<file path="config.mk">
export PLATFORM = asap7
export DESIGN_NAME = dmem_req_ctrl_flat
export DESIGN_NICKNAME = d
export VERILOG_FILES = /design/src/rtl/cpu_types_pkg.sv /design/src/rtl/dmem_req_ctrl_if.sv /design/src/rtl/dmem_req_ctrl.sv /design/src/flat_wrapper.sv
export SDC_FILE = /design/constraint.sdc
export NUM_CORES = 1
export LEC_CHECK = 0
export BUFFER_PORTS_ARGS = -buffer_cell BUFx2_ASAP7_75t_R
export CORE_MARGIN = 1
export CORE_UTILIZATION = 25
export CORNER = TC
export DETAILED_ROUTE_END_ITERATION = 7
export PLACE_DENSITY_LB_ADDON = 0.15
export SLEW_MARGIN = 30
export SYNTH_ARGS = -nofsm -noshare
export SYNTH_HDL_FRONTEND = slang
export SYNTH_SLANG_ARGS = --single-unit
</file>
<file path="constraint.sdc">
# times in ps, capacitances in fF
create_clock -name CLK -period 570 [get_ports CLK]
set_input_delay 85.5 -clock CLK [delete_from_list [all_inputs] [get_ports CLK]]
set_output_delay 85.5 -clock CLK [all_outputs]
set_load 3 [all_outputs]
</file>
<file path="src/rtl/cpu_types_pkg.sv">
// Shared CPU datapath types: the machine word and the data-memory
// request controller state encoding.
package cpu_types_pkg;

  typedef logic [31:0] word_t;

  typedef enum logic [1:0] {
    IDLE   = 2'd0,
    ACCESS = 2'd1,
    HOLD   = 2'd2
  } dmemctl_state_t;

endpackage

</file>
<file path="src/rtl/dmem_req_ctrl_if.sv">
// Bundle between the MEM-stage pipeline, the data cache and dmem_req_ctrl.
// The slave modport is the controller's view; master is the environment's view.
interface dmem_req_ctrl_if;

  logic                 ihit;
  logic                 halt;
  logic                 mem_ren;
  logic                 mem_wen;
  logic                 atomic_in;
  cpu_types_pkg::word_t addr_in;
  cpu_types_pkg::word_t store_in;
  logic                 dhit;
  cpu_types_pkg::word_t dmemload;

  logic                 dmemREN;
  logic                 dmemWEN;
  logic                 datomic;
  cpu_types_pkg::word_t dmemaddr;
  cpu_types_pkg::word_t dmemstore;
  cpu_types_pkg::word_t load_data;
  logic                 pipe_en;
  logic                 mem_busy;
  logic                 timeout_err;

  modport slave (
    input  ihit, halt, mem_ren, mem_wen, atomic_in, addr_in, store_in, dhit, dmemload,
    output dmemREN, dmemWEN, datomic, dmemaddr, dmemstore, load_data,
           pipe_en, mem_busy, timeout_err
  );

  modport master (
    output ihit, halt, mem_ren, mem_wen, atomic_in, addr_in, store_in, dhit, dmemload,
    input  dmemREN, dmemWEN, datomic, dmemaddr, dmemstore, load_data,
           pipe_en, mem_busy, timeout_err
  );

endinterface

</file>
<file path="src/rtl/dmem_req_ctrl.sv">
// MEM-stage data cache request controller: zero-latency request issue,
// request latching while waiting on dhit, pipeline stall control and a watchdog.
module dmem_req_ctrl
  import cpu_types_pkg::*;
#(
  parameter int TIMEOUT_CYCLES = 1024
) (
  input logic            CLK,
  input logic            nRST,
  dmem_req_ctrl_if.slave bus
);

  localparam int                CNT_W   = $clog2(TIMEOUT_CYCLES + 1);
  localparam logic [CNT_W-1:0] CNT_MAX = CNT_W'(TIMEOUT_CYCLES);
  localparam logic [CNT_W-1:0] CNT_ERR = CNT_W'(TIMEOUT_CYCLES - 1);

  dmemctl_state_t   state_q, state_d;
  word_t            addr_q, addr_d;
  word_t            store_q, store_d;
  word_t            load_q, load_d;
  logic             ren_q, ren_d;
  logic             wen_q, wen_d;
  logic             atomic_q, atomic_d;
  logic             timeout_q, timeout_d;
  logic [CNT_W-1:0] cnt_q, cnt_d;

  logic pending;
  logic in_ren;
  logic in_wen;

  // NOTE: nRST also gates the combinational IDLE path so that every output is
  // 0 while reset is held, even with a request sitting on the inputs.
  assign pending = nRST && (bus.mem_ren || bus.mem_wen) && !bus.halt;
  assign in_wen  = bus.mem_wen;
  assign in_ren  = bus.mem_ren && !bus.mem_wen;

  always_comb begin
    // NOTE: every signal written here gets a default first, so no path leaves
    // one unassigned and no latch is inferred.
    state_d       = state_q;
    addr_d        = addr_q;
    store_d       = store_q;
    ren_d         = ren_q;
    wen_d         = wen_q;
    atomic_d      = atomic_q;
    load_d        = load_q;
    cnt_d         = cnt_q;
    timeout_d     = timeout_q;
    bus.dmemREN   = 1'b0;
    bus.dmemWEN   = 1'b0;
    bus.datomic   = 1'b0;
    bus.dmemaddr  = '0;
    bus.dmemstore = '0;
    bus.pipe_en   = 1'b0;
    bus.mem_busy  = 1'b0;

    unique case (state_q)
      IDLE: begin
        if (pending) begin
          bus.dmemREN   = in_ren;
          bus.dmemWEN   = in_wen;
          bus.datomic   = bus.atomic_in;
          bus.dmemaddr  = bus.addr_in;
          bus.dmemstore = bus.store_in;
          addr_d        = bus.addr_in;
          store_d       = bus.store_in;
          ren_d         = in_ren;
          wen_d         = in_wen;
          atomic_d      = bus.atomic_in;
          if (bus.dhit) begin
            if (!in_wen || bus.atomic_in) load_d = bus.dmemload;
            bus.pipe_en = bus.ihit;
            state_d     = bus.ihit ? IDLE : HOLD;
          end else begin
            state_d = ACCESS;
            cnt_d   = '0;
          end
        end else begin
          bus.pipe_en = nRST && bus.ihit && !bus.halt;
        end
      end

      ACCESS: begin
        // Inputs are ignored here; the cache sees only the latched request.
        bus.mem_busy  = 1'b1;
        bus.dmemREN   = ren_q;
        bus.dmemWEN   = wen_q;
        bus.datomic   = atomic_q;
        bus.dmemaddr  = addr_q;
        bus.dmemstore = store_q;
        if (bus.dhit) begin
          if (!wen_q || atomic_q) load_d = bus.dmemload;
          bus.pipe_en = bus.ihit;
          state_d     = bus.ihit ? IDLE : HOLD;
        end else begin
          if (cnt_q != CNT_MAX) cnt_d = cnt_q + 1'b1;
          if (cnt_d == CNT_ERR) timeout_d = 1'b1;
        end
      end

      HOLD: begin
        // Data already returned; wait for the fetch side before advancing.
        bus.pipe_en = bus.ihit;
        if (bus.ihit) state_d = IDLE;
      end

      default: state_d = IDLE;
    endcase
  end

  // NOTE: sequential state uses non-blocking assignments only, so every
  // register samples the pre-edge value of every other register.
  always_ff @(posedge CLK or negedge nRST) begin
    if (!nRST) begin
      state_q   <= IDLE;
      addr_q    <= '0;
      store_q   <= '0;
      ren_q     <= 1'b0;
      wen_q     <= 1'b0;
      atomic_q  <= 1'b0;
      load_q    <= '0;
      cnt_q     <= '0;
      timeout_q <= 1'b0;
    end else begin
      state_q   <= state_d;
      addr_q    <= addr_d;
      store_q   <= store_d;
      ren_q     <= ren_d;
      wen_q     <= wen_d;
      atomic_q  <= atomic_d;
      load_q    <= load_d;
      cnt_q     <= cnt_d;
      timeout_q <= timeout_d;
    end
  end

  assign bus.load_data   = load_q;
  assign bus.timeout_err = timeout_q;

endmodule
</file>
<file path="src/flat_wrapper.sv">
// flat-port wrapper written by rule: the top's interface ports become plain ports
module dmem_req_ctrl_flat import cpu_types_pkg::*;
#(
  parameter int TIMEOUT_CYCLES = 1024
)
  (CLK, nRST, bus_ihit, bus_halt, bus_mem_ren, bus_mem_wen, bus_atomic_in, bus_addr_in, bus_store_in, bus_dhit, bus_dmemload, bus_dmemREN, bus_dmemWEN, bus_datomic, bus_dmemaddr, bus_dmemstore, bus_load_data, bus_pipe_en, bus_mem_busy, bus_timeout_err);
  dmem_req_ctrl_if bus_i ();
  input logic CLK;
  input logic nRST;
  input wire logic [$bits(bus_i.ihit)-1:0] bus_ihit;
  input wire logic [$bits(bus_i.halt)-1:0] bus_halt;
  input wire logic [$bits(bus_i.mem_ren)-1:0] bus_mem_ren;
  input wire logic [$bits(bus_i.mem_wen)-1:0] bus_mem_wen;
  input wire logic [$bits(bus_i.atomic_in)-1:0] bus_atomic_in;
  input wire logic [$bits(bus_i.addr_in)-1:0] bus_addr_in;
  input wire logic [$bits(bus_i.store_in)-1:0] bus_store_in;
  input wire logic [$bits(bus_i.dhit)-1:0] bus_dhit;
  input wire logic [$bits(bus_i.dmemload)-1:0] bus_dmemload;
  output wire logic [$bits(bus_i.dmemREN)-1:0] bus_dmemREN;
  output wire logic [$bits(bus_i.dmemWEN)-1:0] bus_dmemWEN;
  output wire logic [$bits(bus_i.datomic)-1:0] bus_datomic;
  output wire logic [$bits(bus_i.dmemaddr)-1:0] bus_dmemaddr;
  output wire logic [$bits(bus_i.dmemstore)-1:0] bus_dmemstore;
  output wire logic [$bits(bus_i.load_data)-1:0] bus_load_data;
  output wire logic [$bits(bus_i.pipe_en)-1:0] bus_pipe_en;
  output wire logic [$bits(bus_i.mem_busy)-1:0] bus_mem_busy;
  output wire logic [$bits(bus_i.timeout_err)-1:0] bus_timeout_err;
  assign bus_i.ihit = bus_ihit;
  assign bus_i.halt = bus_halt;
  assign bus_i.mem_ren = bus_mem_ren;
  assign bus_i.mem_wen = bus_mem_wen;
  assign bus_i.atomic_in = bus_atomic_in;
  assign bus_i.addr_in = bus_addr_in;
  assign bus_i.store_in = bus_store_in;
  assign bus_i.dhit = bus_dhit;
  assign bus_i.dmemload = bus_dmemload;
  assign bus_dmemREN = bus_i.dmemREN;
  assign bus_dmemWEN = bus_i.dmemWEN;
  assign bus_datomic = bus_i.datomic;
  assign bus_dmemaddr = bus_i.dmemaddr;
  assign bus_dmemstore = bus_i.dmemstore;
  assign bus_load_data = bus_i.load_data;
  assign bus_pipe_en = bus_i.pipe_en;
  assign bus_mem_busy = bus_i.mem_busy;
  assign bus_timeout_err = bus_i.timeout_err;
  dmem_req_ctrl #(.TIMEOUT_CYCLES(TIMEOUT_CYCLES)) u_core (.CLK(CLK), .nRST(nRST), .bus(bus_i));
endmodule
</file>
==> run metrics, run 1 <==
number of inserted diodes 0; DRT Wirelength ~2.3 mm; Synth cell types 35; Final Critical Period ~500 ps; post-CTS resize count 0; M3 Usage GRT 0.118; routing usage on M4 0.0237; TritonCTS Sinks 113; io pins 206; setup total negative slack 0 ps; number of global-route vias before repair 6350; row count 68; final worst-path cycle share 0.861; Worst Path Required 485 ps; Final Hold Viols 0; die area 428 um^2; IR drop worst, VDD 1990 uV; Final nets about 1000; Vias/cell 6.56; Initial DRC Count 162; Filler Cells Inserted 1754; Max Cap Viol 0; Clk pin slew, worst setup/hold paths 15 ps; Tot GR Track Use 0.0650; Mapped Cells 618; Layout area overhead 29.6%; drt pass-1 iters 4; die width slightly above 20 um; busiest grt layer M2; CTS tree built; setup bufs post-CTS 0; GP Congestion 0.536; Crit Path Class reg2out; YS warnings 1; crit path launch type flop; initial core utilization 0.255; Min-Delay Path Class in2async; Rel. slew slack 0.444; M3 routed WL around 1.0 mm; Mean Syn Cell Area 0.141 um^2; Via Count 6952; largest net degree at the start of global routing between 70 and 80; unrepaired setup endpoints after global routing no; synthesized area 87.3 um^2; total CTS buffers 17; Synth Register Bits 113; dpl hpwl around 1.6 mm; Hold Slack 11.5 ps; CP arrival 405 ps; Pwr Density about 7600 mW/mm^2; endpoints failing setup 0; register area share after synthesis 0.491; IO buf count 205; WL M4 178 um; M2 wire length 952 um; Multi-input gate area 34.0 um^2; FF/Latch Area 42.8 um^2; core box area 342 um^2; Slew Viols, Final 0; fmax 2040 MHz; LEAKAGE ~0.078 uW; GRT M2 Usage 0.149; DRC errors left 0; Final ANT Viol Nets 0; outcome completed; first-pass GRT wire length between 3 and 4 mm; Slew @ Worst Pin 178 ps; Congestion Overflow GR 0; routed length per instance between 2 and 2.5 um; Worst Path Max Fanout 30; CTS Buffer Depth 2; H-Tree Depth 4; Die H 20.7 um; Root Buffer BUFx4; Post-Route Skew 5.13 ps; Skew-Pair Late Insertion Delay between 80 and 90 ps; CP Capture Type output pin; layout cell share with drive strength beyond 1 0.330
==> cell usage in the layout (no fill, tap or decap), types with 2 or more instances in the layout <==
| master | netlist | layout |
|---|---|---|
| BUFx2 | 34 | 207 |
| INVx1 | 114 | 114 |
| DFFASRHQNx1 | 113 | 113 |
| TIEHIx1 | 1 | 113 |
| NOR2x1 | 70 | 70 |
| AO32x1 | 69 | 69 |
| AO21x1 | 68 | 68 |
| OA21x2 | 36 | 36 |
| OR4x1 | 36 | 36 |
| BUFx10 | 0 | 21 |
| BUFx3 | 6 | 8 |
| AND2x2 | 6 | 6 |
| NAND2x1 | 6 | 6 |
| OR3x1 | 6 | 6 |
| AND3x1 | 5 | 5 |
| BUFx8 | 0 | 5 |
| OA31x2 | 4 | 4 |
| OAI21x1 | 4 | 4 |
| OR2x2 | 3 | 3 |
| OR5x1 | 3 | 3 |
| OAI22x1 | 3 | 3 |
| BUFx6f | 13 | 3 |
| AND5x1 | 2 | 2 |
| AND4x1 | 2 | 2 |
| OA211x2 | 2 | 2 |
| BUFx16f | 0 | 2 |
==> registers in the layout, indices dropped and copies added, names as in the netlist <==
register                flops
u_core.state_q              2
u_core.addr_q              32
u_core.ren_q                1
u_core.bus.timeout_err      1
u_core.store_q             32
u_core.atomic_q             1
u_core.wen_q                1
u_core.bus.load_data       32
u_core.cnt_q               11
==> cell usage after synthesis <==
| master | n | area (um^2) |
|---|---|---|
| AND2x2 | 6 | 0.525 |
| AND3x1 | 5 | 0.437 |
| AND4x1 | 2 | 0.204 |
| AND5x1 | 2 | 0.233 |
| AND5x2 | 1 | 0.292 |
| AO21x1 | 68 | 5.95 |
| AO21x2 | 1 | 0.102 |
| AO221x1 | 1 | 0.146 |
| AO32x1 | 69 | 8.05 |
| AOI21x1 | 1 | 0.117 |
| BUFx12f | 1 | 0.262 |
| BUFx2 | 34 | 2.48 |
| BUFx3 | 6 | 0.525 |
| BUFx4f | 1 | 0.117 |
| BUFx6f | 13 | 1.90 |
| DFFASRHQNx1 | 113 | 42.8 |
| INVx1 | 114 | 4.99 |
| INVx2 | 1 | 0.0583 |
| INVx4 | 1 | 0.0875 |
| NAND2x1 | 6 | 0.525 |
| NOR2x1 | 70 | 6.12 |
| NOR3x1 | 1 | 0.160 |
| NOR3x2 | 1 | 0.292 |
| OA211x2 | 2 | 0.233 |
| OA21x2 | 36 | 3.67 |
| OA31x2 | 4 | 0.875 |
| OAI21x1 | 4 | 0.467 |
| OAI22x1 | 3 | 0.437 |
| OR2x2 | 3 | 0.262 |
| OR3x1 | 6 | 0.525 |
| OR4x1 | 36 | 3.67 |
| OR5x1 | 3 | 0.350 |
| TIEHIx1 | 1 | 0.0437 |
| XNOR2x1 | 1 | 0.175 |
| XNOR2x2 | 1 | 0.160 |
==> critical path, stage by stage (launching register included) <==
cell,delay [ps]
DFFASRHQNx1,97
AND5x2,95
BUFx3,61
AO32x1,36
BUFx2,25
==> worst paths after layout <==
check                                              startpoint                                   end  slack [ps]  depth (start not counted)
worst max register to register  u_core.state_q[0]$_DFFE_PN0P_  u_core.bus.load_data[26]$_DFFE_PN0P_         163                          5
min in group CLK                             bus_store_in[12]        u_core.store_q[12]$_DFFE_PN0P_          23                          2
max in group asynchronous                                nRST         u_core.addr_q[20]$_DFFE_PN0P_         414                          5
worst max-delay path            u_core.state_q[0]$_DFFE_PN0P_                     bus_dmemstore[28]          79                          4
worst min register to register       u_core.wen_q$_DFFE_PN0P_              u_core.wen_q$_DFFE_PN0P_          57                          1
worst min-delay path                                     nRST  u_core.bus.load_data[23]$_DFFE_PN0P_          12                          2
==> layout make-up <==
class / instances / share of cell area
clock inverter: 1 / 0.000645
timing repair buffer: 218 / 0.148
clock buffer: 29 / 0.0478
tie: 113 / 0.0437
inverter: 116 / 0.0454
sequential: 113 / 0.379
multi-input combinational: 333 / 0.301
tap: 136 / 0.0351
==> logic make-up (layout without fill, tap and decap cells) <==
group	Yosys count	after routing	share of synthesized area
DFF	113	113	0.491
xor gates and xnor gates	2	2	0.00384
AOI/OAI and AO/OA	189	189	0.230
buffers and inverters	171	364	0.119
and+or+nand+nor	142	142	0.156
other	1	113	0.000501
==> routing by layer <==
metal	part of all wire	vias up
M1	-	2608
M7	0	-
M2	0.41	3849
M6	0	0
M5	0.063	2
M4	0.077	138
M3	0.45	355
==> metrics by stage <==
| step | setup WS [ps] | util | power [uW] | area, um^2 | std cells |
|---|---|---|---|---|---|
| 2_1_floorplan | 245 | - | 510 | 92.2 | 730 |
| 3_3_place_gp | 146 | 0.312 | 580 | 107 | 1026 |
| 3_5_place_dp | 145 | 0.312 | 580 | 107 | 1026 |
| 4_1_cts | 74.5 | 0.329 | 872 | 112 | 1057 |
| 5_1_grt | 60.1 | 0.331 | 896 | 113 | 1059 |
| 6_report | 79.1 | 0.331 | 863 | 113 | 1059 |
==> report_power, final <==
group	internal [uW]	leakage [uW]	total (uW)	switching, uW
registers	281	0.0196	319	38.2
logic	120	0.0501	256	136
clock network	192	0.00797	288	95.9
total	593	0.0776	863	271
==> what timing repair did <==
action | CTS | global route
setup endpoints to repair | 0 | 0
endpoints found under the hold margin | 4 | 0
hold buffers | 1 | 0
Power figures use the tool's default switching activity.
==> run 2: changes to the inputs <==
--- a/config.mk
+++ b/config.mk
@@ -6,11 +6,11 @@
 export NUM_CORES = 1
 export LEC_CHECK = 0
 export BUFFER_PORTS_ARGS = -buffer_cell BUFx2_ASAP7_75t_R
+export CAP_MARGIN = 20
 export CORE_MARGIN = 1
 export CORE_UTILIZATION = 25
 export CORNER = TC
 export DETAILED_ROUTE_END_ITERATION = 7
-export PLACE_DENSITY_LB_ADDON = 0.15
 export SLEW_MARGIN = 30
 export SYNTH_ARGS = -nofsm -noshare
 export SYNTH_HDL_FRONTEND = slang
==> run 2 against run 1 <==
Compared with the run above: global-route usage decreased by 0.45 points; non-clock buffer count fell by 6; sequential power about the same; wire length down 7.0%; core utilization decreased by 0.31 points; clock power shrank 4%; total power decreased by 1.5%.
==> run metrics, run 2 (synthesis results as in run 1) <==
outcome completed (unchanged); hold-critical path depth 2; IR drop worst, VDD 1780 uV (was 1990 uV); Root Buffer BUFx4 (unchanged); total CTS buffers 17 (unchanged); Worst Path Max Fanout 84 (was 30); LEAKAGE 0.0760 uW (was 0.0776 uW); Die H 20.7 um (unchanged); max incr delay on CP 98 ps (was 97 ps); Hold Path End u_core.store_q[14]$_DFFE_PN0P_; Skew-Pair Late Insertion Delay 84 ps (was 83 ps); FF/Latch Area 42.8 um^2 (unchanged); Layout area overhead 28.3% (was 29.6%); Cell Chain, Critical Path AND5x2 > BUFx10 > AO32x1 > BUFx2 (was AND5x2 > BUFx3 > AO32x1 > BUFx2); post-route setup slack 59.6 ps (was 79.1 ps); post-route cell area 112 um^2 (was 113 um^2); core box area 342 um^2 (unchanged); post-CTS resize count 0 (unchanged); Filler Cells Inserted 1632 (was 1754); M2 wire length 838 um (was 952 um); CTS tree built (unchanged); row count 68 (unchanged); slowest CP cell DFFASRHQNx1 (unchanged); Crit Path Class reg2out (unchanged); number of global-route vias before repair 6390 (was 6350); hold_buf cts 0 (was 1); Max Cap Viol 0 (unchanged); setup bufs post-CTS 0 (unchanged); die area 428 um^2 (unchanged); Post-Route Skew 6.25 ps (was 5.13 ps); Slew Viols, Final 0 (unchanged); total power draw 850 uW (was 863 uW); routed length per instance 2.04 um (was 2.19 um); CP Capture Type output pin (unchanged); Place WS 139 ps (was 145 ps); Multi-input gate area 34.0 um^2 (unchanged); crit path launch type flop (unchanged); first-pass GRT wire length 3.29 mm (was 3.53 mm); Pwr Density 7590 mW/mm^2 (was 7640 mW/mm^2); CP arrival 425 ps (was 405 ps); GP Congestion 0.549 (was 0.536); setup total negative slack 0 ps (unchanged); Final ANT Viol Nets 0 (unchanged); CTS Buffer Depth 2 (unchanged); Final Hold Viols 0 (unchanged); final worst-path cycle share 0.895 (was 0.861); DRT Wirelength 2.16 mm (was 2.32 mm); layout cell share with drive strength beyond 1 0.328 (was 0.330); Clk pin slew, worst setup/hold paths 15 ps (about the same); Rel. slew slack 0.420 (was 0.444); dpl hpwl 1.50 mm (was 1.60 mm); Highest Signal Layer M5; M3 routed WL 928 um (was 1.04 mm); H-Tree Depth 4 (unchanged); FF-to-FF path depth 4 (was 5); most common cell after layout, fill and taps aside BUFx2 (unchanged); DRC errors left 0 (unchanged); Vias/cell 6.62 (was 6.56); FF-to-FF Start u_core.state_q[1]$_DFFE_PN0P_ (was u_core.state_q[0]$_DFFE_PN0P_); initial core utilization 0.255 (unchanged); die width 20.7 um (unchanged); most frequent cells in the layout 207 x BUFx2, 114 x INVx1, 113 x DFFASRHQNx1, 113 x TIEHIx1, 70 x NOR2x1 (unchanged); reg2reg setup slack 176 ps (was 163 ps); Final nets 1010 (was 1016); TritonCTS Sinks 113 (unchanged); Via Count 6984 (was 6952); dpl cell area 107 um^2 (about the same); endpoints failing setup 0 (unchanged); Min-Delay Path Class in2reg (was in2async); hold_sp bus_store_in[14]; drt pass-1 iters 4 (unchanged); Worst Path Required 485 ps (about the same); WL M4 222 um (was 178 um); Initial DRC Count 195 (was 162); fmax 1960 MHz (was 2040 MHz); io pins 206 (unchanged); Congestion Overflow GR 0 (unchanged); Final Critical Period 510 ps (was 491 ps); Slew @ Worst Pin 185 ps (was 178 ps); IO buf count 205 (unchanged); largest net degree at the start of global routing 116 (was 71); unrepaired setup endpoints after global routing no (unchanged); reg2reg end u_core.bus.load_data[15]$_DFFE_PN0P_ (was u_core.bus.load_data[26]$_DFFE_PN0P_); Tot GR Track Use 0.0605 (was 0.0650); number of inserted diodes 0 (unchanged)
## run 2: cell count changes in the layout (fill, tap and decap cells not counted), sizes merged
cell	before	now
BUF	247	238
INV	117	122
## run 2: critical path, delay by kind of cell (launching register included)
family / cells / cell delay (ps)
AND/OR/NAND/NOR: 1 / 84
AO/OA/AOI/OAI: 1 / 39
buffers and inverters: 2 / 80
flip-flops: 1 / 98
## run 2: worst max-delay path by stage
stage                                  start                 to  slack (ps)  cells past startpoint
2_1_floorplan                    bus_mem_ren        bus_dmemREN         245                      6
3_3_place_gp                     bus_mem_wen  bus_dmemstore[23]         140                      6
3_5_place_dp                     bus_mem_wen  bus_dmemstore[26]         139                      6
4_1_cts        u_core.state_q[0]$_DFFE_PN0P_  bus_dmemstore[26]          68                      4
5_1_grt        u_core.state_q[0]$_DFFE_PN0P_   bus_dmemaddr[29]          42                      4
6_report       u_core.state_q[0]$_DFFE_PN0P_   bus_dmemaddr[24]          60                      4
## run 2: stage by stage
stage / instances / util / hold slack (ps)
floorplan: 730 / - / 54.8
finish: 1055 / 0.327 / 22.2
CTS: 1055 / 0.327 / 13.9
global placement: 1023 / 0.312 / 57.6
detailed placement: 1023 / 0.312 / 56.9
global route: 1055 / 0.327 / 13.8
## run 2: power breakdown
group | internal, uW | switching [uW] | total [uW] | leakage, uW
registers | 281 | 38.1 | 319 | 0.0196
logic | 118 | 136 | 254 | 0.0488
clock network | 175 | 101 | 277 | 0.00759
total | 575 | 275 | 850 | 0.0760
## run 2: final cells by class
class,count,area share
tap,136,0.0354
timing repair buffer,212,0.142
multi-input combinational,333,0.303
inverter,116,0.0458
sequential,113,0.382
clock buffer,26,0.0430
clock inverter,6,0.00417
tie,113,0.0441
## run 2: layer usage
metal,global-route usage,up-vias
M4,0.0232,145
M3,0.105,465
M5,0.0345,0
M1,-,2599
M7,0,-
M6,0,0
M2,0.138,3775
==> run 3: changes to the inputs <==
--- a/config.mk
+++ b/config.mk
@@ -5,6 +5,7 @@
 export SDC_FILE = /design/constraint.sdc
 export NUM_CORES = 1
 export LEC_CHECK = 0
+export ABC_AREA = 1
 export BUFFER_PORTS_ARGS = -buffer_cell BUFx2_ASAP7_75t_R
 export CAP_MARGIN = 20
 export CORE_MARGIN = 1
==> constraint.sdc (replaced) <==
# times in ps, capacitances in fF
create_clock -name CLK -period 570 [get_ports CLK]
set_input_delay 85.5 -clock CLK [delete_from_list [all_inputs] [get_ports CLK]]
set_output_delay 85.5 -clock CLK [all_outputs]
set_load 10 [all_outputs]
==> run 3 against run 2 <==
Compared with the run above: combinational power is 24% higher; first-iteration DRC count is 30% lower; die area is 4.1% lower; sequential share of layout area is 0.69 points higher; wire length is 6.3% lower; hold slack worse by 4.6 ps; clock skew is 0.075 ps lower; clock power hardly changed; clock-buffer cell count is 3 higher; register-to-register slack better by 22 ps; critical path type unchanged; critical endpoint is now bus_dmemaddr[5].
==> run metrics, run 3 <==
CTS Buffer Depth 2 (unchanged); Vias/cell 6.15 (was 6.62); Mean Syn Cell Area 0.137 um^2 (was 0.141 um^2); crit path launch type flop (unchanged); Post-Route Skew 6.17 ps (was 6.25 ps); IO buf count 205 (unchanged); Pwr Density 8070 mW/mm^2 (was 7590 mW/mm^2); max incr delay on CP 80 ps (was 98 ps); Congestion Overflow GR 0 (unchanged); io pins 206 (unchanged); setup total negative slack 0 ps (unchanged); top-count cell post-synth AO21x1 (was INVx1); Crit Path Class reg2out (unchanged); first-pass GRT wire length 3.11 mm (was 3.29 mm); die area 410 um^2 (was 428 um^2); GP Congestion 0.546 (was 0.549); M3 Usage GRT 0.100 (was 0.105); Critical path buffers and inverters 2 (unchanged); Commonest cells post-synth 137 x AO21x1, 120 x INVx1, 113 x DFFASRHQNx1 (was 114 x INVx1, 113 x DFFASRHQNx1, 70 x NOR2x1); total power draw 888 uW (was 850 uW); Synth cell types 32 (was 35); hold_buf cts 1 (was 0); GRT M2 Usage 0.142 (was 0.138); routing usage on M4 0.0291 (was 0.0232); layout cell share with drive strength beyond 1 0.321 (was 0.328); Yosys top cell area share 0.514 (was 0.491); Layout area overhead 32.1% (was 28.3%); unrepaired setup endpoints after global routing no (unchanged); synthesized area 83.3 um^2 (was 87.3 um^2); register area share after synthesis 0.514 (was 0.491); post-route setup slack 74.7 ps (was 59.6 ps); IR drop worst, VDD 1810 uV (was 1780 uV); most frequent cells in the layout 209 x BUFx2, 137 x AO21x1, 118 x INVx1, 113 x DFFASRHQNx1, 113 x TIEHIx1 (was 207 x BUFx2, 114 x INVx1, 113 x DFFASRHQNx1, 113 x TIEHIx1, 70 x NOR2x1); Cell Chain, Critical Path AND2x2 > BUFx3 > AND3x1 > AO21x1 > BUFx2 (was AND5x2 > BUFx10 > AO32x1 > BUFx2); Tot GR Track Use 0.0594 (was 0.0605); CP Capture Type output pin (unchanged); slowest CP cell AND2x2 (was DFFASRHQNx1); Place WS 121 ps (was 139 ps); row count 67 (was 68); Skew-Pair Late Insertion Delay 83 ps (was 84 ps); number of inserted diodes 0 (unchanged); Worst Path Required 485 ps (about the same); Initial DRC Count 137 (was 195); routed length per instance 1.90 um (was 2.04 um); Slew Viols, Final 0 (unchanged); DRC errors left 0 (unchanged); Final ANT Viol Nets 0 (unchanged); Final Hold Viols 0 (unchanged); final worst-path cycle share 0.869 (was 0.895); LEAKAGE 0.0800 uW (was 0.0760 uW); die width 20.3 um (was 20.7 um); Final Critical Period 495 ps (was 510 ps); total CTS buffers 17 (unchanged); setup bufs post-CTS 0 (unchanged); Slew @ Worst Pin 182 ps (was 185 ps); Die H 20.3 um (was 20.7 um); post-route cell area 110 um^2 (was 112 um^2); YS warnings 1 (unchanged); CP arrival 410 ps (was 425 ps); CP top delay family simple AND/OR/NAND/NOR gates (was flip-flops); number of global-route vias before repair 5983 (was 6390); Async S/R FF share, synth 1.00 (unchanged); Root Buffer BUFx4 (unchanged); outcome completed (unchanged); Clk pin slew, worst setup/hold paths 14 ps (was 15 ps); TritonCTS Sinks 113 (unchanged); Via Count 6535 (was 6984); drt pass-1 iters 4 (unchanged); fmax 2020 MHz (was 1960 MHz); endpoints failing setup 0 (unchanged); H-Tree Depth 4 (unchanged); most common cell after layout, fill and taps aside BUFx2 (unchanged); DRT Wirelength 2.02 mm (was 2.16 mm); Post-synth top flop DFFASRHQNx1 (unchanged); busiest grt layer M2 (unchanged); Mapped Cells 606 (was 618); dpl cell area 105 um^2 (was 107 um^2); dpl hpwl 1.45 mm (was 1.50 mm); Synth Register Bits 113 (unchanged); Synth area leader DFFASRHQNx1 (unchanged); post-CTS resize count 0 (unchanged); Rel. slew slack 0.430 (was 0.420); CTS tree built (unchanged); initial core utilization 0.253 (was 0.255); Max Cap Viol 0 (unchanged); Final nets 1020 (was 1010); Worst Path Max Fanout 41 (was 84); core box area 329 um^2 (was 342 um^2); largest net degree at the start of global routing 65 (was 116); ranking of synthesized cells by area DFFASRHQNx1 51%, AO21x1 14%, AND3x1 7.4% (was DFFASRHQNx1 49%, AO32x1 9.2%, NOR2x1 7.0%); Min-Delay Path Class in2async (was in2reg)
[run 3: cell types whose count changed after synthesis, sizes merged, moves of 4 or more]
cell,before,now
XOR2,0,5
OA31,4,0
NAND2,6,40
INV,116,121
OAI21,4,8
AO32,69,3
NOR2,70,14
OR4,36,1
AO21,69,138
BUF,55,36
AND3,5,70
[run 3: cell type report]
class                           count  area (um^2)
Timing Repair Buffer              215         16.0
Clock buffer                       29         5.15
Sequential cell                   113         42.8
Multi-Input combinational cell    335         31.7
Tie cell                          113         4.94
Fill cell                        1666          219
Clock inverter                      2        0.146
Tap cell                          134         3.91
Inverter                          121         5.34
[run 3: final timing paths]
check	depth (start not counted)	slack [ps]	startpoint	endpoint
hold reg to reg	1	56	u_core.bus.timeout_err$_DFFE_PN0P_	u_core.bus.timeout_err$_DFFE_PN0P_
max in group asynchronous	3	427	nRST	u_core.bus.load_data[27]$_DFFE_PN0P_
setup / recovery	5	75	u_core.state_q[1]$_DFFE_PN0P_	bus_dmemaddr[5]
hold / removal	2	18	nRST	u_core.store_q[25]$_DFFE_PN0P_
min in group CLK	2	26	bus_dmemload[19]	u_core.bus.load_data[19]$_DFFE_PN0P_
setup reg to reg	5	198	u_core.state_q[1]$_DFFE_PN0P_	u_core.store_q[16]$_DFFE_PN0P_
[run 3: metrics by stage]
stage	hold WS [ps]	util	cells
after detailed placement	56.4	0.318	1030
final	17.6	0.334	1062
after CTS	15.6	0.334	1062
after floorplan	53.6	-	718
after global routing	11.7	0.334	1062
after global placement	55.7	0.318	1030
[run 3: logic make-up after synthesis]
logic type	synth area share
DFF	0.514
AOI/OAI and AO/OA	0.214
xor gates and xnor gates	0.0117
other	0.000525
and+or+nand+nor	0.155
buffers and inverters	0.105
[run 3: layer usage]
metal / wire (um) / part of all wire
M2: 850 / 0.42
M3: 832 / 0.41
M4: 226 / 0.11
M5: 110 / 0.054
M6: 0 / 0
M7: 0 / 0
[run 3: power breakdown]
part	switching [uW]	internal (uW)
sequential	27.0	268
clock	95.5	181
combinational	210	107
total	332	556
